### src/rtl/uart_rx_pkg.sv
// Shared constants and the majority-vote helper for the UART receive path.
package uart_rx_pkg;

  localparam int   PRESCALE_MIN = 6;
  localparam int   BIT_CNT_W    = 4;
  localparam logic IDLE_LEVEL   = 1'b1;

  function automatic logic maj3(input logic a, input logic b, input logic c);
    return (a & b) | (a & c) | (b & c);
  endfunction

endpackage

### src/rtl/uart_rx_sync.sv
// Multi-flop synchroniser for the asynchronous serial line; resets to the idle level.
module uart_rx_sync
  import uart_rx_pkg::*;
#(
  parameter int STAGES = 2
) (
  input  logic CLK,
  input  logic RSTn,
  input  logic din,
  output logic dout
);

  logic [STAGES-1:0] sync_q;

  always_ff @(posedge CLK or negedge RSTn) begin
    if (!RSTn) begin
      sync_q <= {STAGES{IDLE_LEVEL}};
    end else begin
      sync_q <= {sync_q[STAGES-2:0], din};
    end
  end

  assign dout = sync_q[STAGES-1];

endmodule

### src/rtl/uart_rx_sampler.sv
// UART RX oversampling stage: edge/bit counters and a 3-point majority vote around bit centre.
// Defining UART_RX_NOISE_DETECT_EN adds the Noise output (vote not unanimous).
module uart_rx_sampler
  import uart_rx_pkg::*;
#(
  parameter int PRESCALE_W  = 6,
  parameter int SYNC_STAGES = 2
) (
  input  logic                  CLK,
  input  logic                  RSTn,
  input  logic                  Rx_In,
  input  logic                  Sample_En,
  input  logic [PRESCALE_W-1:0] Prescale,
  output logic                  Rx_Sync,
  output logic [PRESCALE_W-1:0] Edge_Cnt,
  output logic [BIT_CNT_W-1:0]  Bit_Cnt,
  output logic                  Bit_Done,
  output logic                  Center_Sample,
  output logic                  Valid
`ifdef UART_RX_NOISE_DETECT_EN
  ,
  output logic                  Noise
`endif
);

  localparam logic [PRESCALE_W-1:0] P_MIN = PRESCALE_W'(PRESCALE_MIN);
  localparam logic [PRESCALE_W-1:0] ONE   = PRESCALE_W'(1);

  logic [PRESCALE_W-1:0] p_eff;
  logic [PRESCALE_W-1:0] half;
  logic [PRESCALE_W-1:0] last_edge;
  logic                  at_s0;
  logic                  at_s1;
  logic                  at_vote;
  logic                  wrap;
  logic                  s0;
  logic                  s1;
  logic                  valid_q;
  logic                  vote;

  uart_rx_sync #(
    .STAGES(SYNC_STAGES)
  ) u_sync (
    .CLK  (CLK),
    .RSTn (RSTn),
    .din  (Rx_In),
    .dout (Rx_Sync)
  );

  // Short prescales are clamped so the three sample points and the vote always fit in one bit.
  assign p_eff     = (Prescale < P_MIN) ? P_MIN : Prescale;
  assign half      = p_eff >> 1;
  assign last_edge = p_eff - ONE;

  assign at_s0   = (Edge_Cnt == half - ONE);
  assign at_s1   = (Edge_Cnt == half);
  assign at_vote = (Edge_Cnt == half + ONE);
  assign wrap    = (Edge_Cnt >= last_edge);
  assign vote    = maj3(s0, s1, Rx_Sync);

  always_ff @(posedge CLK or negedge RSTn) begin
    if (!RSTn) begin
      Edge_Cnt <= '0;
      Bit_Cnt  <= '0;
    end else if (!Sample_En) begin
      Edge_Cnt <= '0;
      Bit_Cnt  <= '0;
    end else if (wrap) begin
      Edge_Cnt <= '0;
      Bit_Cnt  <= Bit_Cnt + BIT_CNT_W'(1);
    end else begin
      Edge_Cnt <= Edge_Cnt + ONE;
    end
  end

  always_ff @(posedge CLK or negedge RSTn) begin
    if (!RSTn) begin
      s0            <= IDLE_LEVEL;
      s1            <= IDLE_LEVEL;
      Center_Sample <= IDLE_LEVEL;
      valid_q       <= 1'b0;
    end else begin
      valid_q <= 1'b0;
      if (!Sample_En) begin
        s0 <= IDLE_LEVEL;
        s1 <= IDLE_LEVEL;
      end else begin
        if (at_s0) s0 <= Rx_Sync;
        if (at_s1) s1 <= Rx_Sync;
        if (at_vote) begin
          Center_Sample <= vote;
          valid_q       <= 1'b1;
        end
      end
    end
  end

  // Gating with Sample_En drops a Valid that was pending when the FSM disabled the block.
  assign Valid    = valid_q & Sample_En;
  assign Bit_Done = Sample_En & (Edge_Cnt == last_edge);

`ifdef UART_RX_NOISE_DETECT_EN
  always_ff @(posedge CLK or negedge RSTn) begin
    if (!RSTn) begin
      Noise <= 1'b0;
    end else begin
      Noise <= Sample_En & at_vote & !((s0 == s1) && (s1 == Rx_Sync));
    end
  end
`endif

endmodule

### config.mk
export PLATFORM = asap7
export DESIGN_NAME = uart_rx_sampler
export DESIGN_NICKNAME = d
export VERILOG_FILES = /design/src/rtl/uart_rx_pkg.sv /design/src/rtl/uart_rx_sync.sv /design/src/rtl/uart_rx_sampler.sv
export SDC_FILE = /design/constraint.sdc
export NUM_CORES = 1
export LEC_CHECK = 0
export BUFFER_PORTS_ARGS = -buffer_cell BUFx2_ASAP7_75t_R
export CAP_MARGIN = 20
export CORE_AREA = 2.5 2.5 8.7 8.9
export CORNER = BC
export CTS_CLUSTER_SIZE = 30
export DETAILED_ROUTE_END_ITERATION = 6
export DIE_AREA = 0 0 11.2 11.4
export GPL_TIMING_DRIVEN = 0
export PLACE_DENSITY = 0.83
export SLEW_MARGIN = 20
export SYNTH_ARGS = -nofsm -noshare
export SYNTH_HDL_FRONTEND = slang
export SYNTH_SLANG_ARGS = --single-unit
### constraint.sdc
# times in ps, capacitances in fF
create_clock -name CLK -period 430 [get_ports CLK]
set_input_delay 0 -clock CLK [delete_from_list [all_inputs] [get_ports CLK]]
set_output_delay 0 -clock CLK [all_outputs]
set_load 5 [all_outputs]
==> results of run 1 <==
==> report_power, final <==
| group | internal, mW | switching, mW |
|---|---|---|
| logic | 0.0541 | 0.0619 |
| registers | 0.0516 | 0.00492 |
| clock network | 0.0199 | 0.0180 |
| total | 0.126 | 0.0848 |
==> synthesized netlist by cell type, drive strengths merged, types with 2 or more instances <==
cell and instances:
AO21 14, XOR2 6, OR4 3, NOR3 2, OAI22 2, OA21 6
DFFASRHQN 16, BUF 19, OR2 3, OR3 12, NOR2 5, AOI21 4
OA211 2, OAI21 5, NAND3 2, INV 19, AND2 7, OA31 2
AO22 2, AND5 2, AO221 3, XNOR2 4, AND3 14, NAND2 10
AND4 4, AO32 4
==> through the flow <==
| stage | worst slack (ps) | instances |
|---|---|---|
| 2_1_floorplan | 223.1 | 194 |
| 3_3_place_gp | 218.4 | 258 |
| 3_5_place_dp | 217.3 | 258 |
| 4_1_cts | 198.7 | 269 |
| 5_1_grt | 191.3 | 269 |
| 6_report | 198.2 | 269 |
==> final timing paths <==
kind,from,to,slack [ps]
worst max-delay path,Edge_Cnt[1],Bit_Done,198
worst max register to register,Edge_Cnt[1],Edge_Cnt[4],213
worst min-delay path,Rx_In,u_sync.sync_q[0],2
worst min register to register,u_sync.sync_q[0],u_sync.sync_q[1],32
min in group asynchronous,RSTn,Edge_Cnt[2],6
max in group asynchronous,RSTn,u_sync.sync_q[1],393
==> flip-flops by register name (all words and copies together) (netlist names) <==
signal         cells
u_sync.sync_q      2
Edge_Cnt           6
valid_q            1
s1                 1
s0                 1
Bit_Cnt            4
Center_Sample      1
==> worst max-delay path, cell delays in order (launching register included) <==
cell and delay [ps]:
DFFASRHQNx1 48, BUFx2 28, INVx1 21, OA211x2 23, OA21x2 15, AO21x1 11
AND5x1 29, BUFx2 21
==> layout make-up <==
class	count	area, um2
tap	44	1.283
sequential	16	6.065
multi-input combinational	124	13.73
tie	16	0.6998
buffer	19	1.779
inverter	19	0.8456
fill	219	9.798
clock buffer	4	0.3937
timing repair buffer	27	1.968
==> logic make-up after synthesis <==
kind of cell,synth area share [%]
adders and majority gates,0.5840
other,0.1947
DFF,27.00
xor gates and xnor gates,7.138
buffers and inverters,11.68
AOI/OAI and AO/OA,25.89
and+or+nand+nor,27.51
==> layer usage <==
layer / part of all wire (%) / track usage (%) / up-vias
M3: 53 / 9.870 / 105
M5: 1.9 / 0.7179 / 0
M4: 13 / 2.178 / 18
M1: - / - / 701
M2: 32 / 9.545 / 966
M7: 0 / 0 / -
M6: 0 / 0 / 0
==> what timing repair did <==
action / 4_1_cts / 5_1_grt
hold buffers: 7 / 0
endpoints found under the hold margin: 18 / 0
endpoints found under the setup margin: 0 / 0
==> Implementation_results.wiki, run 1 <==
{| class="wikitable"
! Metric !! Value
|-
| Actual slew at the worst max-slew pin || 56.84 ps
|-
| Unique cell type count in the Yosys netlist || 40
|-
| Residual antenna-violating net count after detailed routing || 0
|-
| GRT Total Usage || 4.641%
|-
| Number of buffers added by the clock tree synthesis step || 3
|-
| Half-perimeter wire length of the detailed placement result || 372.2 um
|-
| Cell types with the largest area share after synthesis || DFFASRHQNx1 (27%), AND3x1 (5.5%), AO21x1 (5.5%)
|-
| Post-route standard cell area excluding fillers || 26.77 um2
|-
| Final critical path time including I/O delays and setup || 231.8 ps
|-
| Post-synthesis sequential element count || 16
|-
| Leading area contributor after synthesis || DFFASRHQNx1
|-
| Classification of the worst setup path || flop to primary output
|-
| Max_slew headroom || 82.24%
|-
| Syn Std Cell Area || 22.47 um2
|-
| Largest voltage drop on the vdd net || 2879 uV
|-
| Clock transition at the registers of the reported paths || 21 ps
|-
| Crit Path Max Fanout || 10
|-
| Number of instances on the worst hold path || 4
|-
| Element type at the critical path end || primary output
|-
| Cells on worst reg2reg path || 8
|-
| Hold WC Path Type || input port to flop
|-
| Seq/Total Area, Yosys || 27.00%
|-
| TritonCTS clock tree || built
|-
| Power density normalized to cell area || 7856 nW/um2
|-
| Portion of synthesized cell area occupied by the leading cell type || 27.00%
|-
| Total power || 0.2103 mW
|-
| Final number of hold-violating endpoints || 0
|-
| Syn-to-layout area delta || 19.14%
|-
| Fraction of final layout cells sized beyond drive strength 1 || 38.22%
|-
| Maximum number of pins on one net before global-route repair || 17
|-
| Most common library cell in the layout ignoring fill and taps || BUFx2
|-
| Die Outline Area || 127.7 um2
|-
| Gate count after technology mapping || 179
|-
| Fraction of synthesis flops using an asynchronous set or reset pin || 100.0%
|-
| Ys Warns || 1
|-
| Cell area after placement || 25.86 um2
|-
| H-tree depth || 1
|-
| Nature of the critical path startpoint || flop
|-
| DIE HEIGHT || 11.40 um
|-
| Via/cell ratio || 6.654
|-
| Via total after detailed routing || 1790
|-
| Gp weighted congestion || 0.4823
|-
| Unrepaired setup endpoints after global routing || false
|-
| # IOs || 24
|-
| Number of nets in the layout || 236
|-
| Leakage power of the design || 14.79 nW
|-
| Core box area || 36.57 um2
|-
| Worst clock skew || 2.518 ps
|-
| Final critical-path share of the clock period || 53.91%
|-
| DRC || 0
|-
| WHS || 2.118 ps
|-
| Clk buf depth || 2
|-
| Number of clock sinks || 16
|-
| Post-CTS setup buffer count || 0
|-
| Final design utilization || 73.21%
|-
| Achievable frequency || 4314 MHz
|-
| Wire length of the first global-routing pass || 799 um
|-
| Average footprint of a synthesized cell || 0.1255 um2
|-
| Arr. time, crit path || 232 ps
|-
| Die Width || 11.20 um
|-
| Maxcap violations || 0
|-
| Max-slew violation count || 0
|-
| Vias in the first global route || 1705
|-
| Number of design-rule violations left by the first detailed-router iteration || 71
|-
| Setup TNS Final || 0 ps
|-
| IO buf count || 20
|-
| Required @ worst endpoint || 430 ps
|-
| Most used DFF post-synth || DFFASRHQNx1
|-
| Sum of overflow across all layers after global routing || 0
|-
| Routed M3 length || 252 um
|-
| Average detailed-routed wire length per instance || 1.781 um
|-
| Cell chosen for the clock root || BUFx2
|-
| Insertion delay to the later sink of the worst-skew pair || 33 ps
|-
| Outcome || finished clean
|-
| Standard-cell rows || 22
|-
| Detailed Route WL || 479 um
|-
| Number of iterations in the first detailed-routing pass || 2
|-
| Starting utilization of the core area || 61.44%
|-
| Routed length on M4 || 61 um
|-
| Post-cts gate resize count || 0
|-
| Most frequent cells in the layout || BUFx2 (40), INVx1 (18), DFFASRHQNx1 (16), TIEHIx1 (16)
|-
| Antenna diode count || 0
|-
| Post-route M2 wirelength || 155 um
|-
| Final count of negative-setup-slack endpoints || 0
|}
(Power assumes the default switching activity.)
==> run 2: changes to the inputs <==
ABC_AREA = 1   (was unset)
CORE_AREA = 2.5 2.5 9.3 9.5   (was 2.5 2.5 8.7 8.9)
DIE_AREA = 0 0 11.8 12   (was 0 0 11.2 11.4)
PLACE_DENSITY = 0.77   (was 0.83)
clock period = 190 ps   (was 430 ps; I/O delays follow)
==> Implementation_results.wiki, run 2 <==
{| class="wikitable"
! Metric !! Value
|-
| Outcome || finished clean
|-
| Leakage power of the design || 18.18 nW (+23%)
|-
| Most numerous cell in the Yosys netlist || INVx1
|-
| Worst clock skew || 2.524 ps (+0.006400 ps)
|-
| DIE HEIGHT || 12 um (+5.3%)
|-
| Max_slew headroom || 80.52% (-1.7 points)
|-
| Cell type group with the largest total delay on the critical path || simple AND/OR/NAND/NOR gates
|-
| Detailed Route WL || 442 um (-7.7%)
|-
| Largest register FFs || 6 (unchanged)
|-
| Routed length on M4 || 36 um (-41%)
|-
| Post-route M2 wirelength || 158 um (+1.9%)
|-
| Post-route standard cell area excluding fillers || 29.73 um2 (+11%)
|-
| Standard-cell rows || 25 (+14%)
|-
| Top layer used by detailed routing || M5
|-
| Final-layout fill cell count || 265 (+21%)
|-
| Syn Std Cell Area || 23.47 um2 (+4.5%)
|-
| Max incr delay on CP || 49 ps (about the same)
|-
| Cell chosen for the clock root || BUFx2
|-
| Gate count after technology mapping || 185 (+3.4%)
|-
| Antenna diode count || 0 (unchanged)
|-
| Maxcap violations || 0 (unchanged)
|-
| Number of nets in the layout || 256 (+8.5%)
|-
| Via/cell ratio || 5.681 (-15%)
|-
| Element type at the critical path end || flop
|-
| Achievable frequency || 5393 MHz
|-
| Most frequent CP cell || OAI21x1
|-
| Total area of multi-input combinational cells || 15.41 um2 (+12%)
|-
| Gp weighted congestion || 0.5168 (+7.2%)
|-
| WHS || 3.986 ps (+1.868 ps)
|-
| H-tree depth || 1 (unchanged)
|-
| Wire length of the first global-routing pass || 714 um (-11%)
|-
| Fraction of final layout cells sized beyond drive strength 1 || 43.67% (+5.5 points)
|-
| Power density normalized to cell area || 13020 nW/um2 (+66%)
|-
| Number of iterations in the first detailed-routing pass || 2 (unchanged)
|-
| Most frequent cells in the layout || BUFx2 (31), INVx1 (23), NAND2x1 (20), XOR2x2 (17)
|-
| # IOs || 24 (unchanged)
|-
| Ys Warns || 1 (unchanged)
|-
| Most used DFF post-synth || DFFASRHQNx1
|-
| Critical path cell sequence || INVx2 -> OAI21x1 -> OAI21x1 -> NOR2x1 -> BUFx3 -> NAND3x2 -> AND3x2
|-
| Fraction of synthesis flops using an asynchronous set or reset pin || 100.0% (unchanged)
|-
| Crit Path Max Fanout || 10 (unchanged)
|-
| Clk buf depth || 2 (unchanged)
|-
| Final critical-path share of the clock period || 97.59%
|-
| Biggest regs || Edge_Cnt (6), Bit_Cnt (4), u_sync.sync_q (2)
|-
| Starting utilization of the core area || 51.52% (-9.9 points)
|-
| Final critical path time including I/O delays and setup || 185.4 ps
|-
| Slowest CP cell || DFFASRHQNx1
|-
| Actual slew at the worst max-slew pin || 62.34 ps (+5.498 ps)
|-
| Number of cells in the finished layout apart from fillers || 295 (+9.7%)
|-
| Leading area contributor after synthesis || DFFASRHQNx1
|-
| Routed M3 length || 228 um (-9.5%)
|-
| Number of design-rule violations left by the first detailed-router iteration || 47 (-34%)
|-
| Register Area || 6.065 um2 (unchanged)
|-
| Max-slew violation count || 0 (unchanged)
|-
| Final number of hold-violating endpoints || 0 (unchanged)
|-
| Classification of the worst setup path || flop to flop
|-
| Core box area || 45.56 um2 (+25%)
|-
| Number of clock sinks || 16 (unchanged)
|-
| Top cells by instance count after synthesis || INVx1 (27), NAND2x1 (21), XOR2x2 (17)
|-
| Required @ worst endpoint || 211 ps (-219 ps)
|-
| Register containing the most flip-flops in the final layout || Edge_Cnt
|-
| Most common library cell in the layout ignoring fill and taps || BUFx2
|-
| Number of buffers added by the clock tree synthesis step || 3 (unchanged)
|-
| Post-synthesis sequential element count || 16 (unchanged)
|-
| Nature of the critical path startpoint || flop
|-
| Cell area after placement || 27.22 um2 (+5.2%)
|-
| TritonCTS clock tree || built
|-
| Clock transition at the registers of the reported paths || 23 ps (+2 ps)
|-
| Die Width || 11.80 um (+5.4%)
|-
| Portion of synthesized cell area occupied by the leading cell type || 25.84% (-1.2 points)
|-
| Maximum number of pins on one net before global-route repair || 17 (unchanged)
|-
| Insertion delay to the later sink of the worst-skew pair || 33 ps (about the same)
|-
| Number of buffer and inverter instances along the worst setup path || 2 (-1)
|-
| Average detailed-routed wire length per instance || 1.498 um (-16%)
|-
| Residual antenna-violating net count after detailed routing || 0 (unchanged)
|-
| Seq/Total Area, Yosys || 25.84% (-1.2 points)
|-
| Arr. time, crit path || 206 ps (-26 ps)
|-
| IO buf count || 20 (unchanged)
|-
| Syn-to-layout area delta || 26.64%
|-
| Hold WC Path Type || input port to async pin
|-
| Vias in the first global route || 1571 (-7.9%)
|-
| Average footprint of a synthesized cell || 0.1269 um2 (+1.1%)
|-
| Via total after detailed routing || 1676 (-6.4%)
|-
| Unique cell type count in the Yosys netlist || 33 (-18%)
|-
| Sum of overflow across all layers after global routing || 0 (unchanged)
|-
| Inst Count DP || 270 (+4.7%)
|-
| Cell types with the largest area share after synthesis || DFFASRHQNx1 (26%), XOR2x2 (12%), OAI21x1 (8.0%)
|-
| Die Outline Area || 141.6 um2 (+11%)
|-
| Half-perimeter wire length of the detailed placement result || 356.7 um (-4.2%)
|-
| DRC || 0 (unchanged)
|-
| GRT Total Usage || 3.790% (-0.85 points)
|-
| Largest voltage drop on the vdd net || 3773 uV (+31%)
|-
| Final count of negative-setup-slack endpoints || 0 (unchanged)
|}
run 2: cell types whose count changed after synthesis, moves of 4 or more:
cell	before	now
OAI21x1	5	16
AND3x2	0	5
AO32x1	4	0
NAND3x1	2	8
AND3x1	14	6
AO21x1	14	4
XOR2x2	6	17
NOR2x1	5	11
AOI21x1	4	10
BUFx2	10	4
OR3x1	11	0
INVx1	18	27
NAND2x1	10	21
run 2: path summary, 6_finish.rpt:
kind	slack [ps]	cells past startpoint	from	end
worst max register to register	5	7	Edge_Cnt[2]	Edge_Cnt[5]
worst min-delay path	4	4	RSTn	valid_q
max in group asynchronous	152	4	RSTn	u_sync.sync_q[0]
min in group CLK	7	4	Sample_En	s0
worst min register to register	31	1	u_sync.sync_q[0]	u_sync.sync_q[1]
worst max-delay path	5	7	Edge_Cnt[2]	Edge_Cnt[5]
run 2: routing by layer:
layer  vias up  GRT usage [%]
M1         698              -
M2         902          7.795
M3          58          7.710
M4          18          1.793
M5           0          1.038
M6           0              0
M7           -              0
run 2: where the power goes:
group / total, mW / switching, mW / internal (mW) / leakage (nW)
registers: 0.112 / 0.00885 / 0.104 / 1.75
logic: 0.187 / 0.103 / 0.0833 / 16.1
clock network: 0.0883 / 0.0432 / 0.0450 / 0.283
run 2: metrics by stage:
stage	utilization, %	worst slack (ps)	power (mW)	TNS (ps)
6_report	65.25	4.582	0.3872	0
5_1_grt	65.25	-0.3866	0.4015	-0.4799
4_1_cts	63.20	-0.5324	0.3842	-0.5324
3_5_place_dp	59.74	-27.89	0.2896	-240.8
3_3_place_gp	59.74	-26.44	0.2889	-226.3
2_1_floorplan	-	-1.460	0.2602	-5.840
run 2: timing repair:
item / 4_1_cts / 5_1_grt
pin swaps: 3 / 10
setup endpoints to repair: 12 / 9
hold buffers: 8 / 0
resized for setup: 7 / 5
setup buffers: 5 / 8
hold endpoints to repair: 21 / 0
run 2: cell type report:
| type | count | share of cell area, % |
|---|---|---|
| plain buffers | 6 | 2.795 |
| clock buffers | 4 | 1.324 |
| inverters | 31 | 5.248 |
| multi-input cells | 131 | 51.84 |
| flip-flops and latches | 16 | 20.40 |
| well taps | 50 | 4.904 |
| tie cells | 16 | 2.354 |
| repair buffers | 41 | 11.13 |
run 2: kinds of logic after synthesis:
kind of cell / after synthesis / synth area share, %
simple gates: 72 / 32.36
compound gates: 37 / 18.26
buf+inv: 37 / 8.571
xor+xnor: 20 / 13.66
flops: 16 / 25.84
fa+ha+maj: 2 / 1.118
other cells: 1 / 0.1863
run 2: worst min-delay path, stage by stage:
cell	delay, ps
BUFx2	10
BUFx2	11
BUFx2	12
BUFx2	29
==> run 3: changes to the inputs <==
CELL_PAD_IN_SITES_DETAIL_PLACEMENT = 2   (was unset)
CELL_PAD_IN_SITES_GLOBAL_PLACEMENT = 2   (was unset)
CORE_AREA = 2.5 2.5 11 11.2   (was 2.5 2.5 9.3 9.5)
DIE_AREA = 0 0 13.5 13.7   (was 0 0 11.8 12)
PLACE_DENSITY = unset   (was 0.77)
PLACE_DENSITY_LB_ADDON = 0.1   (was unset)
==> Implementation_results.wiki, run 3 (same netlist as run 2, synthesis figures left out) <==
{| class="wikitable"
! Metric !! Value
|-
| Clk buf depth || 2 (unchanged)
|-
| Average detailed-routed wire length per instance || 1.797 um (+20%)
|-
| Final-layout fill cell count || 463 (+75%)
|-
| Arr. time, crit path || 206 ps (about the same)
|-
| Core box area || 70.51 um2 (+55%)
|-
| Residual antenna-violating net count after detailed routing || 0 (unchanged)
|-
| Power density normalized to cell area || 13000 nW/um2 (-0.16%)
|-
| Classification of the worst setup path || flop to flop
|-
| Inst Count DP || 282 (+4.4%)
|-
| Final critical path time including I/O delays and setup || 185.1 ps (-0.3473 ps)
|-
| Worst clock skew || 2.368 ps (-0.1561 ps)
|-
| Via total after detailed routing || 1721 (+2.7%)
|-
| Number of buffer and inverter instances along the worst setup path || 2 (unchanged)
|-
| Unrepaired setup endpoints after global routing || false
|-
| Antenna diode count || 0 (unchanged)
|-
| Achievable frequency || 5403 MHz (+0.19%)
|-
| DRC || 0 (unchanged)
|-
| Worst setup timing slack at the placement stage || -32.26 ps (-4.369 ps)
|-
| Clock transition at the registers of the reported paths || 23 ps (about the same)
|-
| Setup slack after layout || 4.929 ps (+0.3473 ps)
|-
| Most frequent CP cell || OA21x2
|-
| Number of nets in the layout || 260 (+1.6%)
|-
| Leakage power of the design || 18.50 nW (+1.8%)
|-
| Final number of hold-violating endpoints || 0 (unchanged)
|-
| H-tree depth || 1 (unchanged)
|-
| Slowest CP cell || DFFASRHQNx1
|-
| Hold WC Path Type || input port to async pin
|-
| Maxcap violations || 0 (unchanged)
|-
| TritonCTS clock tree || built
|-
| Max_slew headroom || 79.53% (-0.99 points)
|-
| Max-slew violation count || 0 (unchanged)
|-
| Detailed Route WL || 559 um (+26%)
|-
| # IOs || 24 (unchanged)
|-
| Vias in the first global route || 1799 (+15%)
|-
| Final critical-path share of the clock period || 97.41% (-0.18 points)
|-
| Total power || 0.3989 mW (+3.0%)
|-
| Cell type group with the largest total delay on the critical path || flip-flops
|-
| Standard-cell rows || 31 (+24%)
|-
| Cell chosen for the clock root || BUFx2
|-
| Register Area || 6.065 um2 (unchanged)
|-
| Number of clock sinks || 16 (unchanged)
|-
| Required @ worst endpoint || 211 ps (about the same)
|-
| Starting utilization of the core area || 33.29% (-18 points)
|-
| Final design utilization || 43.51% (-22 points)
|-
| Die Width || 13.50 um (+14%)
|-
| Syn-to-layout area delta || 30.68%
|-
| Actual slew at the worst max-slew pin || 65.50 ps (+3.165 ps)
|-
| Fraction of final layout cells sized beyond drive strength 1 || 44.98% (+1.3 points)
|-
| Wire length of the first global-routing pass || 905 um (+27%)
|-
| Element type at the critical path end || flop
|-
| Number of cells in the finished layout apart from fillers || 311 (+5.4%)
|-
| Register containing the most flip-flops in the final layout || Edge_Cnt
|-
| Sum of overflow across all layers after global routing || 0 (unchanged)
|-
| Max incr delay on CP || 45 ps (-4 ps)
|-
| Die Outline Area || 185.0 um2 (+31%)
|-
| Number of iterations in the first detailed-routing pass || 2 (unchanged)
|-
| IO buf count || 20 (unchanged)
|-
| Most frequent cells in the layout || BUFx2 (31), INVx1 (24), NAND2x1 (20), BUFx3 (17), XOR2x2 (17)
|-
| Critical path cell sequence || BUFx6f -> XOR2x2 -> INVx1 -> OA21x2 -> OR4x1 -> NOR2x2 -> OA21x2
|-
| Half-perimeter wire length of the detailed placement result || 450.1 um (+26%)
|-
| Number of design-rule violations left by the first detailed-router iteration || 35 (-26%)
|-
| Largest register FFs || 6 (unchanged)
|-
| Total area of multi-input combinational cells || 15.82 um2 (+2.6%)
|-
| Maximum number of pins on one net before global-route repair || 17 (unchanged)
|-
| Insertion delay to the later sink of the worst-skew pair || 33 ps (about the same)
|-
| Number of buffers added by the clock tree synthesis step || 3 (unchanged)
|-
| Final count of negative-setup-slack endpoints || 0 (unchanged)
|-
| Most common library cell in the layout ignoring fill and taps || BUFx2
|-
| DIE HEIGHT || 13.70 um (+14%)
|-
| Gp weighted congestion || 0.5228 (+1.2%)
|-
| WHS || 5.710 ps (+1.723 ps)
|-
| Biggest regs || Edge_Cnt (6), Bit_Cnt (4), u_sync.sync_q (2)
|-
| Nature of the critical path startpoint || flop
|-
| GRT Total Usage || 3.743% (-0.047 points)
|-
| Crit Path Max Fanout || 6 (-4)
|-
| Via/cell ratio || 5.534 (-2.6%)
|-
| Outcome || finished clean
|-
| Largest voltage drop on the vdd net || 2339 uV (-38%)
|}
[run 3: cell count changes in the layout (fill, tap and decap cells not counted), sizes merged]
cell | before | now
BUF | 51 | 54
NAND3 | 9 | 10
[run 3: tightest hold or removal path, stage by stage]
cell and delay [ps]:
BUFx2 10, BUFx2 11, BUFx2 12, BUFx2 30
[run 3: routing by layer]
| layer | vias to the layer above | part of all wire [%] | routed length, um | track usage (%) |
|---|---|---|---|---|
| M1 | 707 | - | - | - |
| M2 | 959 | 37 | 207 | 7.429 |
| M3 | 38 | 55 | 307 | 8.347 |
| M4 | 17 | 5.4 | 30 | 1.445 |
| M5 | 0 | 2.3 | 13 | 0.6819 |
| M6 | 0 | 0 | 0 | 0 |
| M7 | - | 0 | 0 | 0 |
[run 3: layout make-up]
cell class                 count  area share [%]
timing repair buffer          44           11.45
sequential                    16           19.77
tap                           62           5.894
clock buffer                   4           1.283
multi-input combinational    132           51.57
tie                           16           2.281
buffer                         6           2.709
inverter                      31           5.038
[run 3: path summary, 6_finish.rpt]
path                                  startpoint               end  slack (ps)  cells past startpoint
worst max-delay path                 Edge_Cnt[3]     Center_Sample           5                      7
worst min-delay path                        RSTn           valid_q           6                      4
worst max register to register       Edge_Cnt[3]     Center_Sample           5                      7
worst min register to register  u_sync.sync_q[0]  u_sync.sync_q[1]          32                      1
max in group asynchronous                   RSTn                s1         154                      4
min in group CLK                       Sample_En                s0           8                      4
[run 3: through the flow]
stage	setup TNS (ps)	cell area (um2)
5_1_grt	0	30.68
3_3_place_gp	-257.6	27.57
3_5_place_dp	-290.8	27.57
4_1_cts	0	29.55
6_report	0	30.68
2_1_floorplan	-5.840	24.30
[run 3: power breakdown]
group | switching, mW | internal, mW | total (mW)
Clock | 0.0441 | 0.0450 | 0.0891
Combinational | 0.110 | 0.0871 | 0.197
Sequential | 0.00886 | 0.104 | 0.112
[run 3: timing repair]
item / CTS / global route
gates resized for setup: 8 / 4
endpoints found under the setup margin: 13 / 12
pin swaps: 4 / 3
gates cloned: 1 / 0
hold endpoints to repair: 21 / 0
setup buffers: 6 / 10
hold buffers: 8 / 0
